===== src/rtl/nfv_dc_sync_stable.sv =====
// nfv_dc_sync_stable: multi-bit CDC synchroniser that only passes a value held steady for STABLE_CYCLES samples.
// Optional timeout/sticky error logic is enabled by defining NFV_DC_SYNC_STABLE_TIMEOUT_EN.
module nfv_dc_sync_stable #(
  parameter int               WIDTH          = 20,
  parameter logic [WIDTH-1:0] RESET_VALUE    = '0,
  parameter int               SYNC_STAGES    = 3,
  parameter int               STABLE_CYCLES  = 4,
  parameter int               TIMEOUT_CYCLES = 256
) (
  input  logic             clk,
  input  logic             arst_n,
  input  logic [WIDTH-1:0] sig_in,
  output logic [WIDTH-1:0] sync_out,
  output logic             upd_pulse,
  output logic             busy,
  input  logic             err_clr,
  output logic             unstable_err
);
  localparam int SS = (SYNC_STAGES < 1) ? 1 : SYNC_STAGES;
  localparam int SC = (STABLE_CYCLES < 1) ? 1 : STABLE_CYCLES;
  localparam int TO = (TIMEOUT_CYCLES < 1) ? 1 : TIMEOUT_CYCLES;
  localparam int CW = $clog2(SC + 1);
  typedef enum logic {IDLE, QUAL} state_t;
  (* dont_merge, async_reg = "true" *) logic [WIDTH-1:0] chain_q [SS];
  logic [WIDTH-1:0] chain_d [SS];
  logic [WIDTH-1:0] s, h_q, h_d, sync_q, sync_d;
  logic [CW-1:0]    c_q, c_d;
  state_t           state_q, state_d;
  logic             upd_q, upd_d, busy_q, busy_d, eq, done;
  always_comb begin
    chain_d[0] = sig_in;
    for (int i = 1; i < SS; i++) chain_d[i] = chain_q[i-1];
    s       = chain_q[SS-1];
    eq      = (s == h_q);
    done    = (state_q == QUAL) && eq && (c_q == CW'(SC));
    h_d     = eq ? h_q : s;
    c_d     = !eq ? CW'(1) : (c_q == CW'(SC)) ? c_q : c_q + CW'(1);
    sync_d  = done ? h_q : sync_q;
    upd_d   = done;
    // QUAL simply means the held candidate differs from the published value
    state_d = (h_d != sync_d) ? QUAL : IDLE;
    busy_d  = (state_d == QUAL);
  end
  always_ff @(posedge clk or negedge arst_n) begin
    if (!arst_n) begin
      chain_q <= '{default: RESET_VALUE};
      h_q     <= RESET_VALUE;
      sync_q  <= RESET_VALUE;
      c_q     <= '0;
      state_q <= IDLE;
      upd_q   <= 1'b0;
      busy_q  <= 1'b0;
    end else begin
      chain_q <= chain_d;
      h_q     <= h_d;
      sync_q  <= sync_d;
      c_q     <= c_d;
      state_q <= state_d;
      upd_q   <= upd_d;
      busy_q  <= busy_d;
    end
  end
  assign sync_out  = sync_q;
  assign upd_pulse = upd_q;
  assign busy      = busy_q;
`ifdef NFV_DC_SYNC_STABLE_TIMEOUT_EN
  localparam int TW = $clog2(TO + 1);
  logic [TW-1:0] t_q, t_d;
  logic          err_q, err_d;
  always_comb begin
    t_d   = (state_q != QUAL) ? '0 : (t_q == TW'(TO)) ? t_q : t_q + TW'(1);
    // set fires only on the edge the limit is reached, so a later clear sticks
    err_d = ((t_q != TW'(TO)) && (t_d == TW'(TO))) || (err_q && !err_clr);
  end
  always_ff @(posedge clk or negedge arst_n) begin
    if (!arst_n) begin
      t_q   <= '0;
      err_q <= 1'b0;
    end else begin
      t_q   <= t_d;
      err_q <= err_d;
    end
  end
  assign unstable_err = err_q;
`else
  logic unused_err_clr;
  assign unused_err_clr = err_clr;
  assign unstable_err   = 1'b0;
`endif
endmodule


===== config.mk =====
export PLATFORM = ihp-sg13g2
export DESIGN_NAME = nfv_dc_sync_stable
export DESIGN_NICKNAME = d
export VERILOG_FILES = /design/src/rtl/nfv_dc_sync_stable.sv
export SDC_FILE = /design/constraint.sdc
export NUM_CORES = 1
export LEC_CHECK = 0
export ABC_CLOCK_PERIOD_IN_PS = 1200
export BUFFER_PORTS_ARGS = -buffer_cell sg13g2_buf_2
export CORE_MARGIN = 20
export CORE_UTILIZATION = 55
export CTS_CLUSTER_SIZE = 5
export DETAILED_ROUTE_END_ITERATION = 16
export PLACE_DENSITY_LB_ADDON = 0.08
export SYNTH_ARGS = -nofsm -noshare
export SYNTH_HDL_FRONTEND = slang
export SYNTH_SLANG_ARGS = --single-unit
export TNS_END_PERCENT = 5

===== constraint.sdc =====
create_clock -name clk -period 1.2 [get_ports clk]
set_input_delay 0.06 -clock clk [delete_from_list [all_inputs] [get_ports clk]]
set_output_delay 0.06 -clock clk [all_outputs]
set_load 0.01 [all_outputs]

==> key figures, run 1 <==
Route
  – WL/cell: 23.85 µm
  – Routed Antenna Nets: 0
  – Post-route DRC violation count: 0
  – Routed WL: approximately 8400 µm
  – Via count: 1,879
  – Initial DRT Pass Iterations: 4
  – Initial DRC Count: 84
  – Vias per cell: 5.338

Synth
  – Share of the synthesized area in the top cell type: 0.7908
  – Seq/Total Area, Yosys: 0.7908
  – Post-Syn Area: roughly 6500 µm²
  – Synthesized flop and latch total: between 100 and 150
  – Distinct cell type count after synthesis: 21
  – Synth Warn #: 1
  – Synth area leaders: dfrbpq_1 79%, xnor2_1 7.4%, mux2_1 5.6%
  – Syn Nets: ~230
  – Post-synth top area cell: dfrbpq_1
  – Cells after Synth: 211
  – Syn Area/Cell: 30.83 µm²

Clocking
  – Clock Latency Late Sink: 0.34 ns
  – Clock Sinks: roughly 110
  – CTS tree: built
  – TritonCTS buffer count: 17
  – Clk pin slew, worst setup/hold paths: roughly 0.04 ns
  – Clock Tree Buf Depth: 2
  – H-tree lvl count: 4
  – CTS root buffer: buf_4

Finish
  – Proportion of layout cells with a drive suffix above 1: 0.2131
  – # diodes: 0
  – Nets@finish: 370
  – Core Util, Final: 0.7050
  – Area Growth Syn to Fin: 24.44%
  – Register area: 5151 µm²
  – Multi-input logic area: 1270 µm²
  – Fill cell count: 474

Floorplan
  – Die Ht: 148.8 µm
  – DIE WIDTH: 148.8 µm
  – DIE AREA: 22,130 µm²
  – Initial Util: 0.5665
  – Placeable Area: roughly 11,000 µm²
  – Row count: 28
  – N_taps: 0
  – I/O pins: between 40 and 50

Placed design
  – Hpwl dp: roughly 6300 µm
  – Placer Congestion: 0.5077
  – Port Buffer Count: 43

Setup path
  – Cell at the slowest stage of the critical path: dfrbpq_1
  – Worst EP arrival: 1.47 ns
  – WP data required: 1.42 ns
  – Critical path fanouts, max: 7
  – Critical path cell sequence: xnor2_1 > nand4_1 > nor3_2 > nand4_1 > buf_4 > buf_8 > mux2_1
  – CP most frequent cell: nand4_1
  – Critical setup path kind: reg2reg
  – Worst Setup End Kind: flip-flop
  – Startpoint types: flip-flop
  – CP max stage delay: 0.19 ns

Power and ir drop
  – Net Sw Frac: 0.1337
  – Part of the power in registers: 0.704
  – Pwr Total: between 0.006 and 0.007 W
  – Peak VDD IR: approximately 12 mV
  – Comb power frac: 0.030
  – Internal power: 0.005894 W
  – Clk pwr share: 0.266
  – Leak: 275.7 nW
  – Sw power: around 0.00091 W
  – Pwr/cell area: 840.7 nW/µm²

Status
  – Status: complete, but fails checks
  – Violated checks: fanout limit, setup timing

Timing
  – Setup violations, final: 21
  – Clk_skew: 0.008963 ns
  – Min Tclk post-route: 1.251 ns
  – Setup repair after global routing missed its margin: true
  – Final WS setup: -0.05101 ns
  – Fin. max-slew vios: 0
  – Relative slew slack: 0.9052
  – Period utilization: 1.043
  – Final TNS setup: -0.8015 ns
  – Max Clk Rate: between 700 and 800 MHz
  – Tightest Pin Transition: ~0.24 ns
  – Max-fanout violation count: 1
  – Final Hold Fails: 0

Global routing
  – Initial antenna violation count: 0
  – GRT Residual Overflow: 0
  – Largest net degree at the start of global routing: 17
  – First-pass GRT wire length: 13,850 µm
  – Gr usage total: 0.05795
  – Number of global-route vias before repair: 2,168

Flow run
  – Max-cap violations: 0

Worst hold path
  – Hold Crit Class: in2reg
## what timing repair did
| item | in CTS | in global routing |
|---|---|---|
| pin swaps | 6 | 3 |
| resized for setup | 4 | 3 |
| hold buffers | 21 | 0 |
| endpoints found under the hold margin | 21 | 0 |
| endpoints found under the setup margin | 20 | 22 |
| setup buffers | 2 | 1 |
## path summary, 6_finish.rpt
kind	slack [ns]	from	endpoint	cells past startpoint
worst max-delay path	-0.05	h_q[1]$_DFF_PN0_	sync_out[4]$_DFF_PN0_	7
min in group asynchronous	0.29	arst_n	chain_q[30]$_DFF_PN0_	2
worst min-delay path	0.18	sig_in[5]	chain_q[45]$_DFF_PN0_	2
worst max register to register	-0.05	h_q[1]$_DFF_PN0_	sync_out[4]$_DFF_PN0_	7
max in group asynchronous	0.48	arst_n	h_q[12]$_DFF_PN0_	4
worst min register to register	0.19	chain_q[55]$_DFF_PN0_	chain_q[35]$_DFF_PN0_	0
## per-stage QoR
step	cell area [µm²]	worst slack, ns	cells	hold WS (ns)
floorplan	6505	0.09492	211	0.09223
global placement	7268	-0.02563	304	0.1507
detailed placement	7268	-0.07989	304	0.1510
CTS	8069	-0.05716	351	0.1652
global route	8094	-0.1720	352	0.1372
finish	8094	-0.05101	352	0.1780
## cells in the mapped netlist
master and n:
a22oi_1 1, buf_1 1, buf_4 1, buf_8 2, dfrbpq_1 105, inv_1 4, mux2_1 20, nand2_1 2
nand2b_1 5, nand3_1 2, nand4_1 11, nor2_1 6, nor2b_1 8, nor3_1 1, nor3_2 1, nor4_1 1
o21ai_1 4, or2_1 1, tielo 1, xnor2_1 33, xor2_1 1
## worst max-delay path: cells and delay by family (launching register included)
kind | cells | cell delay, ns
buffers and inverters | 2 | 0.23
flip-flops | 1 | 0.19
AND/OR/NAND/NOR | 3 | 0.47
multiplexers | 1 | 0.13
XOR/XNOR | 1 | 0.12
## layout make-up
type	instances	area share
Sequential cell	105	0.6364
Multi-Input combinational cell	97	0.1569
Timing Repair Buffer	121	0.1500
Clock buffer	17	0.04842
Clock inverter	7	0.004707
Inverter	4	0.002690
Tie cell	1	0.0008967
## layout by cell type, fill, tap and decap left out, drive strengths merged
cell type and count:
nor3 2, nor4 1, nand3 2, xor2 1, tielo 1, nor2b 8, a22oi 1, or2 1
nand4 11, dlygate4sd3 21, buf 117, nand2 2, dfrbpq 105, nand2b 5, mux2 20, nor2 6
xnor2 33, inv 11, o21ai 4
## sequential cells by signal, summed over array words and instances, names as in the netlist
name       count
c_q            3
busy           1
upd_pulse      1
chain_q       40
h_q           20
sync_out      20
s             20
## routing by layer
layer	track usage	routed length (µm)
Metal4	0	17
Metal5	0	0
Metal2	0.1468	4624
Metal3	0.09164	3753
## power groups by stage
stage / registers [W] / clock network, W / logic, W
after floorplan: 0.00483 / 0 / 0.0000497
after global placement: 0.00483 / 0 / 0.000160
after detailed placement: 0.00483 / 0 / 0.000164
after CTS: 0.00479 / 0.00186 / 0.000206
after global routing: 0.00480 / 0.00199 / 0.000224
final: 0.00479 / 0.00181 / 0.000202
## cells by family after synthesis
logic type	count (synthesis)	share of synthesized area
flip-flops	105	0.7908
AND/OR/NAND/NOR	38	0.05523
XOR/XNOR	34	0.07587
multiplexers	20	0.05579
buffers and inverters	8	0.01395
AO/OA/AOI/OAI	5	0.007247
other	1	0.001116
Power figures use the tool's default switching activity.
==> inputs of run 2 (changes only) <==
- CORE_UTILIZATION: 55 -> 40
==> run 2 against run 1 <==
Against the previous run: the run ends with fanout limit unresolved; non-clock buffer count increased by 3; flip-flop and latch count did not move; critical path depth did not move; largest power group unchanged; count of clock-buffer cells in the layout did not move; cell area rose by 0.47%; total power grew 0.29%; hold slack gained 0.0073 ns; sequential power hardly changed.
==> key figures, run 2 (synthesized netlist as in run 1, its figures left out) <==
Timing
  – Final hold slack: 0.1853 ns (+0.007316 ns)
  – Relative slew slack: 0.9093 (+0.004048)
  – Tightest Pin Transition: 0.2275 ns (-0.01015 ns)
  – Clk_skew: 0.007078 ns (-0.001885 ns)
  – Max Clk Rate: 841.5 MHz (+5.3%)
  – Setup violations, final: 0 (-100%)
  – Fin. max-slew vios: 0 (unchanged)
  – Period utilization: 0.9903 (-0.05217)
  – Setup repair after global routing missed its margin: true
  – Max-fanout violation count: 1 (unchanged)
  – Final Hold Fails: 0 (unchanged)
  – Min Tclk post-route: 1.188 ns (-0.06261 ns)

Finish
  – Core Util, Final: 0.5125 (-0.1924)
  – Max FFs per register: 40 (unchanged)
  – Post-Layout Cell Count: 355 (+0.85%)
  – Most common cell after layout, fill and taps aside: dfrbpq_1
  – Nets@finish: 373 (+0.81%)
  – Area Growth Syn to Fin: 25.02%
  – Fill cell count: 849 (+79%)
  – Biggest register: chain_q
  – Proportion of layout cells with a drive suffix above 1: 0.2282 (+0.01510)
  – # diodes: 0 (unchanged)
  – Most frequent cells in the layout: 98 x dfrbpq_1, 48 x buf_2, 48 x buf_1

Floorplan
  – Row count: 33 (+18%)
  – Die Ht: 167.5 µm (+13%)
  – DIE WIDTH: 167.5 µm (+13%)
  – N_taps: 0 (unchanged)
  – I/O pins: 46 (unchanged)
  – Placeable Area: 15,870 µm² (+38%)
  – Initial Util: 0.4099 (-0.1566)
  – DIE AREA: 28,060 µm² (+27%)

Route
  – Post-route DRC violation count: 0 (unchanged)
  – Vias per cell: 5.245 (-1.7%)
  – Routed WL: 8644 µm (+3.0%)
  – Routed Antenna Nets: 0 (unchanged)
  – Via count: 1,862 (-0.90%)
  – WL/cell: 24.35 µm (+2.1%)
  – Initial DRC Count: 57 (-32%)
  – Initial DRT Pass Iterations: 2 (-2)

Setup path
  – Worst Setup End Kind: flip-flop
  – R2R Path Start: s[11]$_DFF_PN0_
  – WP data required: 1.41 ns (about the same)
  – Worst R2R Path Depth: 7 (unchanged)
  – Startpoint types: flip-flop
  – Critical path fanouts, max: 8 (+1)
  – FF-to-FF setup slack: 0.01 ns (+0.06 ns)
  – Worst EP arrival: 1.40 ns (-0.07 ns)
  – Cell at the slowest stage of the critical path: dfrbpq_1
  – Crit path from: s[11]$_DFF_PN0_
  – Critical path cell sequence: xnor2_1 > nand4_1 > nor3_2 > nand4_1 > buf_4 > buf_4 > mux2_1
  – CP max stage delay: 0.21 ns (+0.02 ns)
  – Critical setup path kind: reg2reg

Power and ir drop
  – Sw power: 0.0009269 W (+1.9%)
  – Net Sw Frac: 0.1358 (+0.002110)
  – Comb power frac: 0.029 (about the same)
  – Leak: 542.4 nW (+97%)
  – Peak VDD IR: 9.933 mV (-14%)
  – Internal power: 0.005897 W (about the same)
  – Part of the power in registers: 0.703 (about the same)
  – Pwr Total: 0.006824 W (+0.29%)
  – Clk pwr share: 0.268 (+0.002)
  – Pwr/cell area: 839.2 nW/µm² (-0.18%)

Placed design
  – Hpwl dp: 6339 µm (about the same)
  – Port Buffer Count: 43 (unchanged)
  – Placed Cells: 309 (+1.6%)
  – Placer Congestion: 0.4862 (-4.2%)

Clocking
  – Clock Latency Late Sink: 0.33 ns (about the same)
  – Clk pin slew, worst setup/hold paths: 0.04 ns (about the same)
  – Clock Sinks: 105 (unchanged)
  – CTS tree: built
  – TritonCTS buffer count: 17 (unchanged)
  – Clock Tree Buf Depth: 2 (unchanged)
  – CTS root buffer: buf_4
  – H-tree lvl count: 4 (unchanged)

Status
  – Status: complete, but fails checks
  – Violated checks: fanout limit

Global routing
  – GRT Residual Overflow: 0 (unchanged)
  – Initial antenna violation count: 0 (unchanged)
  – Gr usage total: 0.04521 (-0.01274)
  – First-pass GRT wire length: 13,970 µm (+0.89%)
  – Largest net degree at the start of global routing: 17 (unchanged)
  – Number of global-route vias before repair: 2,159 (-0.42%)

Worst hold path
  – Worst Hold Path Cells: 2 (unchanged)
  – Hold_sp: sig_in[3]
  – Hold Crit Class: in2reg

Flow run
  – Max-cap violations: 0 (unchanged)
==> run 2: cell count changes in the layout (fill, tap and decap cells not counted), sizes merged <==
cell,previous run,this run
buf,117,120
==> run 2: area by class of cell <==
type | instances | area [µm²] | share of cell area
clock inverter | 7 | 38.10 | 0.004685
sequential | 105 | 5157 | 0.6341
timing repair buffer | 124 | 1246 | 0.1533
tie | 1 | 7.258 | 0.0008925
multi-input combinational | 97 | 1270 | 0.1562
inverter | 4 | 21.77 | 0.002677
clock buffer | 17 | 391.9 | 0.04819
==> run 2: final timing paths <==
check,end
max,sync_out[10]$_DFF_PN0_
min,chain_q[43]$_DFF_PN0_
max reg2reg,sync_out[10]$_DFF_PN0_
min reg2reg,s[12]$_DFF_PN0_
max in group asynchronous,s[3]$_DFF_PN0_
min in group asynchronous,chain_q[38]$_DFF_PN0_
==> run 2: routing by layer <==
| metal | global-route usage | routed length [µm] | part of all wire |
|---|---|---|---|
| Metal2 | 0.1110 | 4766 | 0.55 |
| Metal5 | 0 | 0 | 0 |
| Metal3 | 0.07412 | 3877 | 0.45 |
| Metal4 | 0 | 0 | 0 |
==> run 2: critical path, delay by kind of cell, from the launching register on <==
kind	cells	cell delay, ns
multiplexers	1	0.12
buffers and inverters	2	0.23
XOR/XNOR	1	0.11
flip-flops	1	0.21
AND/OR/NAND/NOR	3	0.40
==> run 2: stage by stage <==
stage               worst slack [ns]  cell area (µm²)  setup TNS [ns]
floorplan                    0.09492             6505               0
global placement            -0.04434             7332         -0.7945
detailed placement          -0.03943             7332         -0.5619
CTS                         -0.02764             8119         -0.4054
global route                -0.09914             8132          -1.836
finish                       0.01160             8132               0
==> run 2: repair_timing <==
| action | CTS | global route |
|---|---|---|
| hold endpoints to repair | 22 | 0 |
| resized for setup | 5 | 3 |
| setup endpoints to repair | 20 | 22 |
| setup buffers | 0 | 1 |
| pin swaps | 7 | 6 |
| hold buffers | 21 | 0 |
==> run 2: power by group through the flow <==
stage / clock, W / combinational (W) / sequential [W]
final: 0.00183 / 0.000200 / 0.00480
after global routing: 0.00201 / 0.000223 / 0.00480
after CTS: 0.00190 / 0.000205 / 0.00479
after detailed placement: 0 / 0.000162 / 0.00484
after global placement: 0 / 0.000162 / 0.00483
after floorplan: 0 / 0.0000497 / 0.00483
==> inputs of run 3 (changes only) <==
- BUFFER_PORTS_ARGS: -buffer_cell sg13g2_buf_2 -> default
- CORE_MARGIN: 20 -> 22
- DONT_BUFFER_PORTS: default -> 1
==> run 3 against run 2 <==
Against the previous run: the run ends with hold timing, fanout limit, setup timing unresolved; sequential power hardly changed; via count is 6.1% lower; count of clock-buffer cells in the layout stayed put; total power is 1.2% lower; setup slack worse by 0.027 ns; critical path depth stayed put; core utilization is 3.2 points lower; final cell count is 16% lower; sequential share of layout area is 4.3 points higher; hold slack worse by 0.36 ns; die area is 4.8% higher; cell area is 6.3% lower; critical path type unchanged; largest cell class unchanged; largest power group unchanged.
==> key figures, run 3 (synthesized netlist as in run 1, its figures left out) <==
Global routing
  – Largest net degree at the start of global routing: 106 (+89)
  – Initial antenna violation count: 0 (unchanged)
  – Number of global-route vias before repair: 1,980 (-8.3%)
  – GRT Residual Overflow: 0 (unchanged)
  – First-pass GRT wire length: 13,410 µm (-4.0%)
  – Gr usage total: 0.04280 (-0.002408)

Clocking
  – H-tree lvl count: 4 (unchanged)
  – Hold_buf cts: 20 (-4.8%)
  – Clock Sinks: 105 (unchanged)
  – Clock Tree Buf Depth: 2 (unchanged)
  – CTS root buffer: buf_4
  – Clk pin slew, worst setup/hold paths: 0.04 ns (about the same)
  – TritonCTS buffer count: 17 (unchanged)
  – CTS tree: built
  – Clock Latency Late Sink: 0.34 ns (about the same)

Floorplan
  – DIE WIDTH: 171.5 µm (+2.4%)
  – Row count: 33 (unchanged)
  – DIE AREA: 29,420 µm² (+4.8%)
  – Initial Util: 0.4099 (unchanged)
  – I/O pins: 46 (unchanged)
  – N_taps: 0 (unchanged)
  – Die Ht: 171.5 µm (+2.4%)
  – Placeable Area: 15,870 µm² (unchanged)

Finish
  – Most frequent cells in the layout: 97 x dfrbpq_1, 40 x buf_1, 33 x xnor2_1
  – # diodes: 0 (unchanged)
  – Proportion of layout cells with a drive suffix above 1: 0.1204 (-0.1078)
  – Max FFs per register: 40 (unchanged)
  – Area Growth Syn to Fin: 17.15%
  – Nets@finish: 317 (-15%)
  – Most common cell after layout, fill and taps aside: dfrbpq_1
  – Biggest register: chain_q
  – Fill cell count: 841 (-0.94%)

Setup path
  – Worst R2R Path Depth: 7 (unchanged)
  – R2R Path End: sync_out[17]$_DFF_PN0_
  – R2R Path Start: s[10]$_DFF_PN0_
  – Startpoint types: flip-flop
  – Crit path from: s[10]$_DFF_PN0_
  – WP data required: 1.42 ns (about the same)
  – Worst EP arrival: 1.43 ns (+0.03 ns)
  – Critical setup path kind: reg2reg
  – Worst Setup End Kind: flip-flop
  – FF-to-FF setup slack: -0.02 ns (-0.03 ns)
  – Critical path fanouts, max: 8 (unchanged)

Timing
  – Max-fanout violation count: 1 (unchanged)
  – Final TNS setup: -0.09122 ns (-0.09122 ns)
  – Tightest Pin Transition: 0.1903 ns (-0.03713 ns)
  – Final Hold Fails: 105 (+105)
  – Period utilization: 1.013 (+0.02248)
  – Final WS setup: -0.01538 ns (-0.02698 ns)
  – Final hold slack: -0.1735 ns (-0.3588 ns)
  – Min Tclk post-route: 1.215 ns (+0.02698 ns)
  – Relative slew slack: 0.9241 (+0.01481)
  – Fin. max-slew vios: 0 (unchanged)
  – Setup violations, final: 12 (+12)
  – Max Clk Rate: 822.8 MHz (-2.2%)
  – Setup repair after global routing missed its margin: true
  – Clk_skew: 0.004964 ns (-0.002114 ns)

Flow run
  – Max-cap violations: 0 (unchanged)

Route
  – Initial DRC Count: 58 (+1.8%)
  – Initial DRT Pass Iterations: 3 (+1)
  – WL/cell: 28.67 µm (+18%)
  – Metal4 wire length: 37 µm (+37 µm)
  – Top layer in use: Metal4
  – Vias per cell: 5.846 (+11%)
  – Routed WL: 8573 µm (-0.82%)
  – Via count: 1,748 (-6.1%)
  – Wire length on Metal2: 4707 µm (-1.2%)
  – DR WL Metal3: 3828 µm (-1.3%)
  – Post-route DRC violation count: 0 (unchanged)
  – Routed Antenna Nets: 0 (unchanged)

Power and ir drop
  – Pwr/cell area: 884.6 nW/µm² (+5.4%)
  – Leak: 572.3 nW (+5.5%)
  – Peak VDD IR: 7.289 mV (-27%)
  – Pwr Total: 0.006741 W (-1.2%)

Status
  – Status: complete, but fails checks
  – Violated checks: hold timing, fanout limit, setup timing

Worst hold path
  – Hold Crit Class: in2async

Placed design
  – Placer Congestion: 0.4923 (+1.3%)
  – Hpwl dp: 5806 µm (-8.4%)
  – Port Buffer Count: 0 (-100%)
## run 3: changes by cell type in the layout (fill, tap and decap cells not counted)
| cell | previous run | this run |
|---|---|---|
| nand2_1 | 2 | 1 |
| buf_1 | 48 | 40 |
| buf_2 | 48 | 4 |
| dfrbpq_1 | 98 | 97 |
| dlygate4sd3_1 | 21 | 20 |
| buf_4 | 6 | 3 |
| dfrbpq_2 | 7 | 8 |
| nand2_2 | 0 | 1 |
## run 3: final cells by class
class / count / area, µm² / share of cell area
flip-flops and latches: 105 / 5158 / 0.6769
multi-input cells: 97 / 1274 / 0.1671
repair buffers: 68 / 729.4 / 0.09571
clock buffers: 17 / 391.9 / 0.05143
clock inverters: 7 / 38.10 / 0.005000
inverters: 4 / 21.77 / 0.002857
tie cells: 1 / 7.258 / 0.0009524
## run 3: power by group
group	internal, W	total (W)	switching, W
Sequential	0.00476	0.00480	0.0000343
Clock	0.00102	0.00183	0.000801
Combinational	0.0000798	0.000117	0.0000371
## run 3: critical path: stages, from the launching register on
cell	delay, ns
dfrbpq_1	0.19
xnor2_1	0.10
nand4_1	0.17
nor3_2	0.14
nand4_1	0.15
buf_2	0.13
buf_8	0.09
mux2_1	0.14
## run 3: how the worst max path moves through the flow
stage / to / slack [ns] / depth (start not counted)
after floorplan: busy$_DFF_PN0_ / 0.09 / 8
after global placement: sync_out[10]$_DFF_PN0_ / -0.04 / 7
after detailed placement: sync_out[17]$_DFF_PN0_ / -0.06 / 7
after CTS: sync_out[16]$_DFF_PN0_ / -0.06 / 7
after global routing: sync_out[17]$_DFF_PN0_ / -0.10 / 7
final: sync_out[17]$_DFF_PN0_ / -0.02 / 7
## run 3: timing repair
| item | 4_1_cts | 5_1_grt |
|---|---|---|
| hold endpoints to repair | 125 | 105 |
| setup buffers | 6 | 1 |
| endpoints found under the setup margin | 20 | 24 |
| resized for setup | 7 | 7 |
| pin swaps | 3 | 6 |
## run 3: routing by layer
layer   GRT usage  up-vias
Metal4          0        0
Metal2     0.1058      783
Metal3    0.06964        4
Metal5          0        -
Metal1          -      961
## run 3: through the flow
stage | cells | instance area, µm² | worst slack [ns] | util
6_report | 299 | 7620 | -0.01538 | 0.4803
5_1_grt | 299 | 7620 | -0.1029 | 0.4803
4_1_cts | 298 | 7599 | -0.05789 | 0.4789
3_5_place_dp | 248 | 6780 | -0.05832 | 0.4273
3_3_place_gp | 248 | 6780 | -0.03575 | 0.4273
2_1_floorplan | 211 | 6505 | 0.09492 | -
